==> src/rtl/flag_register_unit.sv <==
// flag_register_unit
// Architectural Z/N/V condition-code register with an in-flight tracker for
// flag-writing instructions. Flags are captured from the ALU result at
// writeback according to the opcode class. flags_busy lets decode hold a
// conditional branch until the flags it depends on have retired. err is a
// sticky protocol-violation indicator: a tracked writer missing its
// writeback, or a writeback that was never tracked.

module flag_register_unit #(
    parameter int WIDTH        = 16,
    parameter int PIPE_DEPTH   = 2,
    parameter int FLUSH_STAGES = 1
) (
    input  logic             clk,
    input  logic             rst_n,
    input  logic             issue_valid,
    input  logic [3:0]       issue_op,
    input  logic             stall,
    input  logic             flush,
    input  logic             wb_valid,
    input  logic [3:0]       wb_op,
    input  logic [WIDTH-1:0] wb_result,
    input  logic             wb_ovfl,
    output logic             Z,
    output logic             N,
    output logic             V,
    output logic             flags_busy,
    output logic             err
);

    localparam int LAST = PIPE_DEPTH - 1;

    typedef enum logic [1:0] {
        CLS_NONE  = 2'b00,
        CLS_ZONLY = 2'b01,
        CLS_FULL  = 2'b10
    } op_class_e;

    // Opcode classification: which flags an opcode is allowed to write.
    function automatic op_class_e op_class(input logic [3:0] op);
        op_class_e cls;
        case (op)
            4'b0000: cls = CLS_FULL;   // ADD
            4'b0001: cls = CLS_FULL;   // SUB
            4'b0010: cls = CLS_ZONLY;  // XOR
            4'b0100: cls = CLS_ZONLY;  // SLL
            4'b0101: cls = CLS_ZONLY;  // SRA
            4'b0110: cls = CLS_ZONLY;  // ROR
            default: cls = CLS_NONE;   // RED, PADDSB and everything else
        endcase
        return cls;
    endfunction

    logic [PIPE_DEPTH-1:0] pend_q, pend_d;
    logic                  z_q, z_d;
    logic                  n_q, n_d;
    logic                  v_q, v_d;
    logic                  err_q, err_d;

    op_class_e issue_cls_s;
    op_class_e wb_cls_s;
    logic      issue_writer_s;
    logic      wb_writer_s;
    logic      result_zero_s;

    assign issue_cls_s    = op_class(issue_op);
    assign wb_cls_s       = op_class(wb_op);
    assign issue_writer_s = (issue_cls_s != CLS_NONE);
    assign wb_writer_s    = wb_valid & (wb_cls_s != CLS_NONE);
    assign result_zero_s  = (wb_result == {WIDTH{1'b0}});

    // In-flight tracker next state: shift unless stalled, then flush clears the youngest stages.
    always_comb begin
        pend_d = pend_q;
        if (!stall) begin
            // A flushed issue is discarded even when no stage is cleared.
            pend_d[0] = issue_valid & issue_writer_s & ~flush;
            for (int i = 1; i < PIPE_DEPTH; i++) begin
                pend_d[i] = pend_q[i-1];
            end
        end else begin
            pend_d = pend_q;
        end
        if (flush) begin
            for (int i = 0; i < PIPE_DEPTH; i++) begin
                if (i < FLUSH_STAGES) begin
                    pend_d[i] = 1'b0;
                end else begin
                    pend_d[i] = pend_d[i];
                end
            end
        end else begin
            pend_d = pend_d;
        end
    end

    // Flag next state: writeback is never blocked by stall or flush.
    always_comb begin
        z_d = z_q;
        n_d = n_q;
        v_d = v_q;
        if (wb_valid) begin
            case (wb_cls_s)
                CLS_FULL: begin
                    z_d = result_zero_s;
                    n_d = wb_result[WIDTH-1];
                    v_d = wb_ovfl;
                end
                CLS_ZONLY: begin
                    z_d = result_zero_s;
                end
                default: begin
                    z_d = z_q;
                end
            endcase
        end else begin
            z_d = z_q;
        end
    end

    // Sticky protocol error: tracked writer without writeback, or untracked writeback.
    always_comb begin
        err_d = err_q;
        if (pend_q[LAST] != wb_writer_s) begin
            err_d = 1'b1;
        end else begin
            err_d = err_q;
        end
    end

    // State registers; reset drops all in-flight tracking immediately.
    always_ff @(posedge clk or negedge rst_n) begin
        if (!rst_n) begin
            pend_q <= {PIPE_DEPTH{1'b0}};
            z_q    <= 1'b0;
            n_q    <= 1'b0;
            v_q    <= 1'b0;
            err_q  <= 1'b0;
        end else begin
            pend_q <= pend_d;
            z_q    <= z_d;
            n_q    <= n_d;
            v_q    <= v_d;
            err_q  <= err_d;
        end
    end

    assign Z          = z_q;
    assign N          = n_q;
    assign V          = v_q;
    assign flags_busy = |pend_q;
    assign err        = err_q;

endmodule
==> config.mk <==
export PLATFORM = asap7
export DESIGN_NAME = flag_register_unit
export DESIGN_NICKNAME = d
export VERILOG_FILES = /design/src/rtl/flag_register_unit.sv
export SDC_FILE = /design/constraint.sdc
export NUM_CORES = 1
export LEC_CHECK = 0
export ABC_AREA = 1
export ABC_CLOCK_PERIOD_IN_PS = 210
export BUFFER_PORTS_ARGS = -buffer_cell BUFx3_ASAP7_75t_R
export CELL_PAD_IN_SITES_DETAIL_PLACEMENT = 1
export CELL_PAD_IN_SITES_GLOBAL_PLACEMENT = 1
export CORE_ASPECT_RATIO = 0.9
export CORE_MARGIN = 1
export CORE_UTILIZATION = 32
export CORNER = BC
export CTS_BUF_LIST = BUFx8_ASAP7_75t_R
export DETAILED_ROUTE_END_ITERATION = 10
export PLACE_DENSITY_LB_ADDON = 0.1
export SLEW_MARGIN = 20
export SYNTH_ARGS = -nofsm -noshare
export SYNTH_HDL_FRONTEND = slang
export SYNTH_SLANG_ARGS = --single-unit
export TNS_END_PERCENT = 50
==> constraint.sdc <==
# times in ps, capacitances in fF
create_clock -name clk -period 210 [get_ports clk]
set_clock_uncertainty 5 [all_clocks]
set_input_delay 21 -clock clk [delete_from_list [all_inputs] [get_ports clk]]
set_output_delay 21 -clock clk [all_outputs]
set_load 10 [all_outputs]
==> impl_metrics.toml, run 1 <==
[outcome]
run_status = "finished clean"

[cts]
clockRootBuffer = "BUFx8"
clk_transition_reported_paths_ps = 7
clock-sinks = 6
cts_max_path_buffers = 2
cts_htree_levels = 1
clkLatencyLatePin_ps = 31
postCtsSetupBuffers = 0
tritoncts = "built"
tritoncts.num_buffers = 3

[timing]
max-slew-margin-rel_pct = 90.3
achievable-frequency_mhz = 6900
setup_repair_after_global_routing_missed_its_margin = "no"
finalHoldViolCount = 0
total_negative_slack_for_setup_checks_ps = 0
worst_slew_pin_slew_ps = 31.1
finalSetupViolCount = 0
period_minus_slack_ps = 145
post-route-period-util_pct = 69.0
report.final.slew_viol_count = 0

[logic_synthesis]
synth_area_um2 = 6.30
postSynth.topFlopCell = "DFFASRHQNx1"
yosys_register_bits = 6
synthTopCellsByCount = "NOR2x1, NAND2x1, DFFASRHQNx1, INVx1, OAI21x1"
mean_post_synth_cell_area_um2 = 0.129
fraction_of_the_yosys_area_taken_by_sequential_cells_pct = 36.1
yosysUniqueCellTypes = 14
synth_top_cells_by_area = "DFFASRHQNx1, NOR2x1, NAND2x1"
async_reset_ff_share_pct = 100
synth.largest_area_cell = "DFFASRHQNx1"
post-synth-top-count-cell = "NOR2x1"
synth.top_cell.area_share_pct = 36.1
syn_inst = 49
yosys_synthesis_warning_count = 1

[global_route]
grt_pass1_wl_um = 242
grtUsageTotal_pct = 5.06
via_count_of_the_first_global_routing_pass = 647
grt_overflow_total = 0
grt_max_degree = 7

[setup_path]
cp_max_fo = 3
max_stage_delay_on_crit_path_ps = 49
timing.critical_path.cells = "NAND2x1 -> BUFx3"
cp_slowest_cell = "DFFASRHQNx1"
regToRegStartpoint = "pend_q[1]"
critical_path.reg2reg.endpoint = "err"
worstSetupPathType = "reg2out"
worst_ep_arrival_time_ps = 119
register_to_register_path_setup_slack_ps = 101
worstSetupEndpointType = "primary output"
critical_path.n_buffers_inverters = 1
worstPathRequired_ps = 184
timing.critical_path.max_delay_family = "flip-flops"
reg2regPathDepth = 3
cp-start-kind = "flip-flop"

[routing]
drt.antenna.violating_nets = 0
initialDrtViolationCount = 7
viasPerCell = 4.49
drt_pass1_iterations = 2
wirelength_um = 146
drt_drc_violations_left = 0
detailroute.via_count = 570
wire_per_inst_um = 1.15

[power]
power.density_cell_area_nw_per_um2 = 16000
worst_ir_drop_vdd_uv = 6100
static-leakage-power_uw = 0.00614

[floorplan]
die-width_um = 6.68
die_footprint_um2 = 41.4
design.portCount = 36
die_h_um = 6.21
initial_core_util_pct = 33.5
core_um2 = 18.8
std_cell_rows = 15

[worst_hold_path]
hold_path_end = "pend_q[1]"
hold_path_startpoint = "stall"
worstHoldPathType = "in2reg"
hold_path_depth = 2

[placement]
gpl.final_weighted_congestion = 0.468
detailed_place_hpwl_um = 135
count_of_input_and_output_buffers = 34

[layout]
antennaDiodeCount = 0
drive_gt1_share_pct = 50.5
nets = 130
syn_to_final_growth_pct = 79.8
final_core_util_pct = 60.2

[job]
maxCapViolCount = 0
-- cells in the final DEF (no fill, tap or decap) --
master / instances
AND2x2: 3
AO21x1: 1
AOI211x1: 1
AOI21x1: 1
BUFx2: 6
BUFx3: 34
BUFx8: 3
DFFASRHQNx1: 6
INVx1: 6
INVx2: 1
NAND2x1: 9
NAND2x2: 1
NAND3x1: 1
NOR2x1: 12
NOR3x2: 1
OAI21x1: 5
TIEHIx1: 6
-- per-stage QoR --
| step | hold slack (ps) | instances | setup slack [ps] | instance area (um^2) | total power [uW] |
|---|---|---|---|---|---|
| after floorplan | -0.903 | 54 | 94.2 | 6.52 | 70.0 |
| after global placement | 14.0 | 118 | 99.6 | 10.4 | 97.3 |
| after detailed placement | 14.2 | 118 | 98.6 | 10.4 | 97.9 |
| after CTS | 0.885 | 127 | 65.3 | 11.3 | 182 |
| after global routing | 1.28 | 127 | 62.5 | 11.3 | 187 |
| final | 1.14 | 127 | 65.0 | 11.3 | 181 |
-- state kept, by name, summed over array words and instances, names as in the netlist --
register,flops
pend_q,2
V,1
N,1
Z,1
err,1
-- cells by family (layout without fill, tap and decap cells) --
kind of cell,after synthesis,after routing,synth area share (%)
AO/OA/AOI/OAI,8,8,15.3
buffers and inverters,7,50,5.09
flip-flops,6,6,36.1
other,1,6,0.694
AND/OR/NAND/NOR,27,27,42.8
-- per-layer routing --
layer | global-route usage (%) | wire [um]
M4 | 4.11 | 19
M7 | 0 | 0
M5 | 3.87 | 21
M3 | 10.2 | 66
M6 | 0 | 0
M2 | 6.96 | 40
-- how the worst max path moves through the flow --
stage          slack (ps)       from         end  cells past startpoint
3_5_place_dp           99  pend_q[0]  flags_busy                      2
2_1_floorplan          94          Z           Z                      3
5_1_grt                62  pend_q[0]  flags_busy                      2
3_3_place_gp          100  pend_q[0]  flags_busy                      2
6_report               65  pend_q[0]  flags_busy                      2
4_1_cts                65  pend_q[0]  flags_busy                      2
-- final cells by class --
cell class                      count  area [um^2]
Clock buffer                        3        0.525
Fill cell                         155         7.48
Tie cell                            6        0.262
Sequential cell                     6         2.27
Multi-Input combinational cell     35         3.66
Inverter                            7        0.321
Timing Repair Buffer               40         3.41
Tap cell                           30        0.875
-- timing repair --
item,CTS,global route
endpoints found under the hold margin,9,0
gates resized for setup,0,0
setup endpoints to repair,0,0
hold buffers,6,0
-- where the power goes --
group	internal, uW	switching (uW)	total, uW
clock network	64.2	17.4	81.7
registers	37.4	3.82	41.3
logic	27.0	31.3	58.3
Note: power is estimated with default switching activity, not from simulation.
==> run 2: changes to the inputs <==
--- a/config.mk
+++ b/config.mk
@@ -6,13 +6,13 @@
 export NUM_CORES = 1
 export LEC_CHECK = 0
 export ABC_AREA = 1
-export ABC_CLOCK_PERIOD_IN_PS = 210
+export ABC_CLOCK_PERIOD_IN_PS = 131
 export BUFFER_PORTS_ARGS = -buffer_cell BUFx3_ASAP7_75t_R
 export CELL_PAD_IN_SITES_DETAIL_PLACEMENT = 1
 export CELL_PAD_IN_SITES_GLOBAL_PLACEMENT = 1
 export CORE_ASPECT_RATIO = 0.9
 export CORE_MARGIN = 1
-export CORE_UTILIZATION = 32
+export CORE_UTILIZATION = 27
 export CORNER = BC
 export CTS_BUF_LIST = BUFx8_ASAP7_75t_R
 export DETAILED_ROUTE_END_ITERATION = 10
==> constraint.sdc (replaced) <==
# times in ps, capacitances in fF
create_clock -name clk -period 131 [get_ports clk]
set_clock_uncertainty 5 [all_clocks]
set_input_delay 13.1 -clock clk [delete_from_list [all_inputs] [get_ports clk]]
set_output_delay 13.1 -clock clk [all_outputs]
set_load 10 [all_outputs]
==> run 2 against run 1 <==
Register-to-register slack got worse by 83 ps. Global-route usage decreased by 0.40 points. Non-clock buffer count increased by 7. Combinational power increased by 78%. Sequential power increased by 58%. Die area increased by 13%. Sequential share of layout area decreased by 1.0 points. Clock-buffer cell count unchanged. Final area increased by 5.3%.
==> impl_metrics.toml, run 2 (synthesis gave the netlist of run 1 again) <==
[outcome]
run_status = "finished clean"

[global_route]
via_count_of_the_first_global_routing_pass = 708
grt_max_degree = 7
grt_pass1_wl_um = 264
grtUsageTotal_pct = 4.65
grt_overflow_total = 0

[timing]
achievable-frequency_mhz = 7790
finalHoldViolCount = 0
post-route-period-util_pct = 98.0
setup_repair_after_global_routing_missed_its_margin = "no"
report.final.slew_viol_count = 0
max-slew-margin-rel_pct = 91.6
timing.final.ws_setup_ps = 2.65
finalSetupViolCount = 0
worst_hold_slack_ps = 1.76
period_minus_slack_ps = 128
worst_slew_pin_slew_ps = 26.7
total_negative_slack_for_setup_checks_ps = 0

[worst_hold_path]
worstHoldPathType = "in2reg"
hold_path_depth = 4
hold_path_end = "Z"
hold_path_startpoint = "wb_valid"

[power]
power.density_cell_area_nw_per_um2 = 25100
worst_ir_drop_vdd_uv = 10200
static-leakage-power_uw = 0.00657

[layout]
nets = 137
drive_gt1_share_pct = 53.8
final_core_util_pct = 55.0
antennaDiodeCount = 0
final_cell_mix = "BUFx3, NOR2x1, BUFx2, NAND2x1"
syn_to_final_growth_pct = 89.3
largest_register = "pend_q"
largest_register_ffs = 2
number_of_filler_cells_placed_in_the_layout = 185
fin_cells = 136
mostFrequentLayoutCell = "BUFx3"

[floorplan]
std_cell_rows = 16
die-width_um = 7.09
core_um2 = 21.7
design.portCount = 36
die_footprint_um2 = 46.7
die_h_um = 6.58
initial_core_util_pct = 29.0

[setup_path]
worstPathRequired_ps = 113
worstSetupEndpointType = "primary output"
cp_max_fo = 2
cp-start-kind = "flip-flop"
worst_ep_arrival_time_ps = 110
register_to_register_path_setup_slack_ps = 18
regToRegStartpoint = "pend_q[1]"
worstSetupPathType = "reg2out"
reg2regPathDepth = 4
critical_path.reg2reg.endpoint = "err"

[job]
maxCapViolCount = 0

[routing]
wl_m2_um = 42
drt_drc_violations_left = 0
wirelength_um = 149
route.top_layer_used = "M5"
m4_wirelength_um = 18
drt_pass1_iterations = 2
viasPerCell = 4.32
wire_per_inst_um = 1.10
drt.antenna.violating_nets = 0
detailroute.wirelength.m3_um = 67
initialDrtViolationCount = 5
detailroute.via_count = 587

[placement]
place_inst = 120
gpl.final_weighted_congestion = 0.488
post-place-ws_ps = 22.0
count_of_input_and_output_buffers = 34
detailed_place_hpwl_um = 131

[cts]
clock-sinks = 6
tritoncts.num_buffers = 3
tritoncts = "built"
clkLatencyLatePin_ps = 31
clk_transition_reported_paths_ps = 7
cts_htree_levels = 1
clockRootBuffer = "BUFx8"
cts_max_path_buffers = 2
## run 2: changes by cell type in the layout (fill, tap and decap cells not counted), sizes merged
cell	delta
BUF	+7
## run 2: metal layers
metal	vias to the layer above	GRT usage [%]
M7	-	0
M6	0	0
M5	0	3.85
M4	22	4.41
M3	41	8.36
M2	271	6.79
M1	253	-
## run 2: where the power goes
| part | leakage, uW | switching [uW] | internal [uW] |
|---|---|---|---|
| Sequential | 0.000675 | 5.18 | 60.0 |
| Clock | 0.000457 | 26.4 | 103 |
| Combinational | 0.00544 | 53.6 | 50.7 |
## run 2: cell type report
| cell class | instances | area, um^2 | share of cell area, % |
|---|---|---|---|
| clock buffer | 3 | 0.525 | 4.40 |
| tie | 6 | 0.262 | 2.20 |
| timing repair buffer | 47 | 3.95 | 33.1 |
| tap | 32 | 0.933 | 7.82 |
| sequential | 6 | 2.27 | 19.1 |
| multi-input combinational | 35 | 3.66 | 30.7 |
| inverter | 7 | 0.321 | 2.69 |
## run 2: how the worst max path moves through the flow
| stage | from | endpoint | slack, ps | cells after the start |
|---|---|---|---|---|
| 2_1_floorplan | Z | Z | 15 | 3 |
| 4_1_cts | pend_q[0] | flags_busy | 3 | 2 |
| 6_report | pend_q[0] | flags_busy | 3 | 2 |
| 5_1_grt | pend_q[0] | flags_busy | 0.8 | 2 |
| 3_5_place_dp | pend_q[1] | err | 22 | 3 |
| 3_3_place_gp | pend_q[1] | err | 24 | 3 |
## run 2: worst max-delay path: stages (launching register included)
cell and delay, ps:
DFFASRHQNx1 43, NAND2x1 13, BUFx3 22
## run 2: stage by stage
step / cell area, um^2 / power (uW)
after floorplan: 6.52 / 112
after global placement: 10.4 / 156
after detailed placement: 10.4 / 157
after CTS: 11.9 / 300
after global routing: 11.9 / 307
final: 11.9 / 299
## run 2: repair_timing
| item | 4_1_cts | 5_1_grt |
|---|---|---|
| gates resized for setup | 0 | 0 |
| endpoints found under the setup margin | 1 | 0 |
| hold buffers | 11 | 0 |
| hold endpoints to repair | 10 | 0 |
| setup buffers | 2 | 0 |
==> run 3: changes to the inputs <==
--- a/config.mk
+++ b/config.mk
@@ -5,14 +5,13 @@
 export SDC_FILE = /design/constraint.sdc
 export NUM_CORES = 1
 export LEC_CHECK = 0
-export ABC_AREA = 1
 export ABC_CLOCK_PERIOD_IN_PS = 131
 export BUFFER_PORTS_ARGS = -buffer_cell BUFx3_ASAP7_75t_R
 export CELL_PAD_IN_SITES_DETAIL_PLACEMENT = 1
 export CELL_PAD_IN_SITES_GLOBAL_PLACEMENT = 1
 export CORE_ASPECT_RATIO = 0.9
 export CORE_MARGIN = 1
-export CORE_UTILIZATION = 27
+export CORE_UTILIZATION = 26
 export CORNER = BC
 export CTS_BUF_LIST = BUFx8_ASAP7_75t_R
 export DETAILED_ROUTE_END_ITERATION = 10
@@ -21,4 +20,4 @@
 export SYNTH_ARGS = -nofsm -noshare
 export SYNTH_HDL_FRONTEND = slang
 export SYNTH_SLANG_ARGS = --single-unit
-export TNS_END_PERCENT = 50
+export TNS_END_PERCENT = 1
==> run 3 against run 2 <==
Fmax grew 1.6%. Register-to-register slack lost 6 ps. Setup slack gained 2.0 ps. Die area shrank 3.2%. Non-clock buffer count shrank 5.
==> impl_metrics.toml, run 3 <==
[outcome]
run_status = "finished clean"

[timing]
period_minus_slack_ps = 126
finalSetupViolCount = 0
setup_repair_after_global_routing_missed_its_margin = "no"
post-route-period-util_pct = 96.4
max-slew-margin-rel_pct = 92.3
finalHoldViolCount = 0
achievable-frequency_mhz = 7920
report.final.slew_viol_count = 0
timing.final.ws_setup_ps = 4.68
worst_hold_slack_ps = 2.54
worst_slew_pin_slew_ps = 24.7
total_negative_slack_for_setup_checks_ps = 0

[floorplan]
initial_core_util_pct = 27.3
design.portCount = 36
die_footprint_um2 = 45.2
die-width_um = 6.97
core_um2 = 21.2
die_h_um = 6.48
std_cell_rows = 16

[placement]
count_of_input_and_output_buffers = 34
gpl.final_weighted_congestion = 0.499
detailed_place.area_um2 = 9.93
detailed_place_hpwl_um = 143
post-place-ws_ps = 17.3

[cts]
clkLatencyLatePin_ps = 31
cts_htree_levels = 1
tritoncts = "built"
clk_transition_reported_paths_ps = 7
tritoncts.num_buffers = 3
clockRootBuffer = "BUFx8"
clock-sinks = 6
cts_max_path_buffers = 2

[setup_path]
worstSetupEndpointType = "primary output"
worstPathRequired_ps = 113
cp_max_fo = 2
worstSetupPathType = "reg2out"
worst_ep_arrival_time_ps = 108
cp-start-kind = "flip-flop"

[power]
static-leakage-power_uw = 0.00607
power.density_cell_area_nw_per_um2 = 26300
report.power.total_uw = 292
worst_ir_drop_vdd_uv = 13700

[layout]
syn_to_final_growth_pct = 91.9
mostFrequentLayoutCell = "BUFx3"
nets = 125
largest_register = "pend_q"
antennaDiodeCount = 0
number_of_filler_cells_placed_in_the_layout = 160
largest_register_ffs = 2
final_design_area_no_fill_um2 = 11.1
drive_gt1_share_pct = 59.8
final_cell_mix = "BUFx3, INVx1, BUFx2, DFFASRHQNx1, TIEHIx1"

[logic_synthesis]
synth_area_um2 = 5.79
synth.top_cell.area_share_pct = 39.3
async_reset_ff_share_pct = 100
postSynth.topFlopCell = "DFFASRHQNx1"
yosys_synthesis_warning_count = 1
yosysUniqueCellTypes = 17
post-synth-top-count-cell = "INVx1"
syn_inst = 42
synth.largest_area_cell = "DFFASRHQNx1"
fraction_of_the_yosys_area_taken_by_sequential_cells_pct = 39.3
yosys_register_bits = 6
mean_post_synth_cell_area_um2 = 0.138
synth_top_cells_by_area = "DFFASRHQNx1, OR4x1, AO31x2"
synthTopCellsByCount = "INVx1, DFFASRHQNx1, OR4x1"

[routing]
drt_pass1_iterations = 1
detailroute.wirelength.m3_um = 86
initialDrtViolationCount = 0
viasPerCell = 5.10
wire_per_inst_um = 1.40
wl_m2_um = 60
drt.antenna.violating_nets = 0
drt_drc_violations_left = 0
wirelength_um = 174
m4_wirelength_um = 18
detailroute.via_count = 632

[global_route]
grt_pass1_wl_um = 287
grt_max_degree = 7
via_count_of_the_first_global_routing_pass = 670
grtUsageTotal_pct = 5.08
grt_overflow_total = 0

[worst_hold_path]
worstHoldPathType = "in2reg"

[job]
maxCapViolCount = 0
[run 3: power by group]
part | switching, uW | internal (uW)
clock | 28.6 | 103
combinational | 48.7 | 47.8
sequential | 2.43 | 61.2
[run 3: final cells by class]
cell class	instances	area [um^2]	area share [%]
repair buffers	42	3.63	32.7
multi-input cells	25	3.02	27.2
flip-flops and latches	6	2.27	20.5
well taps	32	0.933	8.40
clock buffers	3	0.525	4.72
inverters	10	0.467	4.20
tie cells	6	0.262	2.36
[run 3: cells by family after synthesis]
family                 share of synthesized area, %
buffers and inverters                          7.81
AND/OR/NAND/NOR                                27.7
flip-flops                                     39.3
AO/OA/AOI/OAI                                  24.4
other                                         0.756
[run 3: routing by layer]
| layer | part of all wire, % | up-vias | track usage (%) |
|---|---|---|---|
| M7 | 0 | - | 0 |
| M6 | 0 | 0 | 0 |
| M5 | 4.6 | 0 | 1.05 |
| M4 | 10 | 14 | 3.54 |
| M3 | 49 | 50 | 10.9 |
| M2 | 34 | 326 | 9.13 |
| M1 | - | 242 | - |
[run 3: critical path, cell delays in order, from the launching register on]
cell	delay (ps)
DFFASRHQNx1	43
NAND2x1	15
BUFx6f	18
[run 3: worst paths after layout]
kind                                  start    endpoint  slack, ps  cells past startpoint
worst max register to register    pend_q[1]         err         12                      4
worst min register to register          err         err         44                      2
max in group asynchronous             rst_n           Z        103                      4
min in group asynchronous             rst_n           V          9                      4
worst max-delay path              pend_q[0]  flags_busy          5                      2
worst min-delay path            issue_valid   pend_q[0]          3                      4
[run 3: metrics by stage]
stage               instances  util, %
floorplan                  47        -
global route              124     52.3
CTS                       124     52.1
finish                    124     52.3
detailed placement        113     46.8
global placement          113     46.8
[run 3: what timing repair did]
item | in CTS | in global routing
hold buffers | 7 | 0
hold endpoints to repair | 8 | 0
setup buffers | 1 | 0
setup endpoints to repair | 1 | 1
gates cloned | 0 | 0
resized for setup | 0 | 2
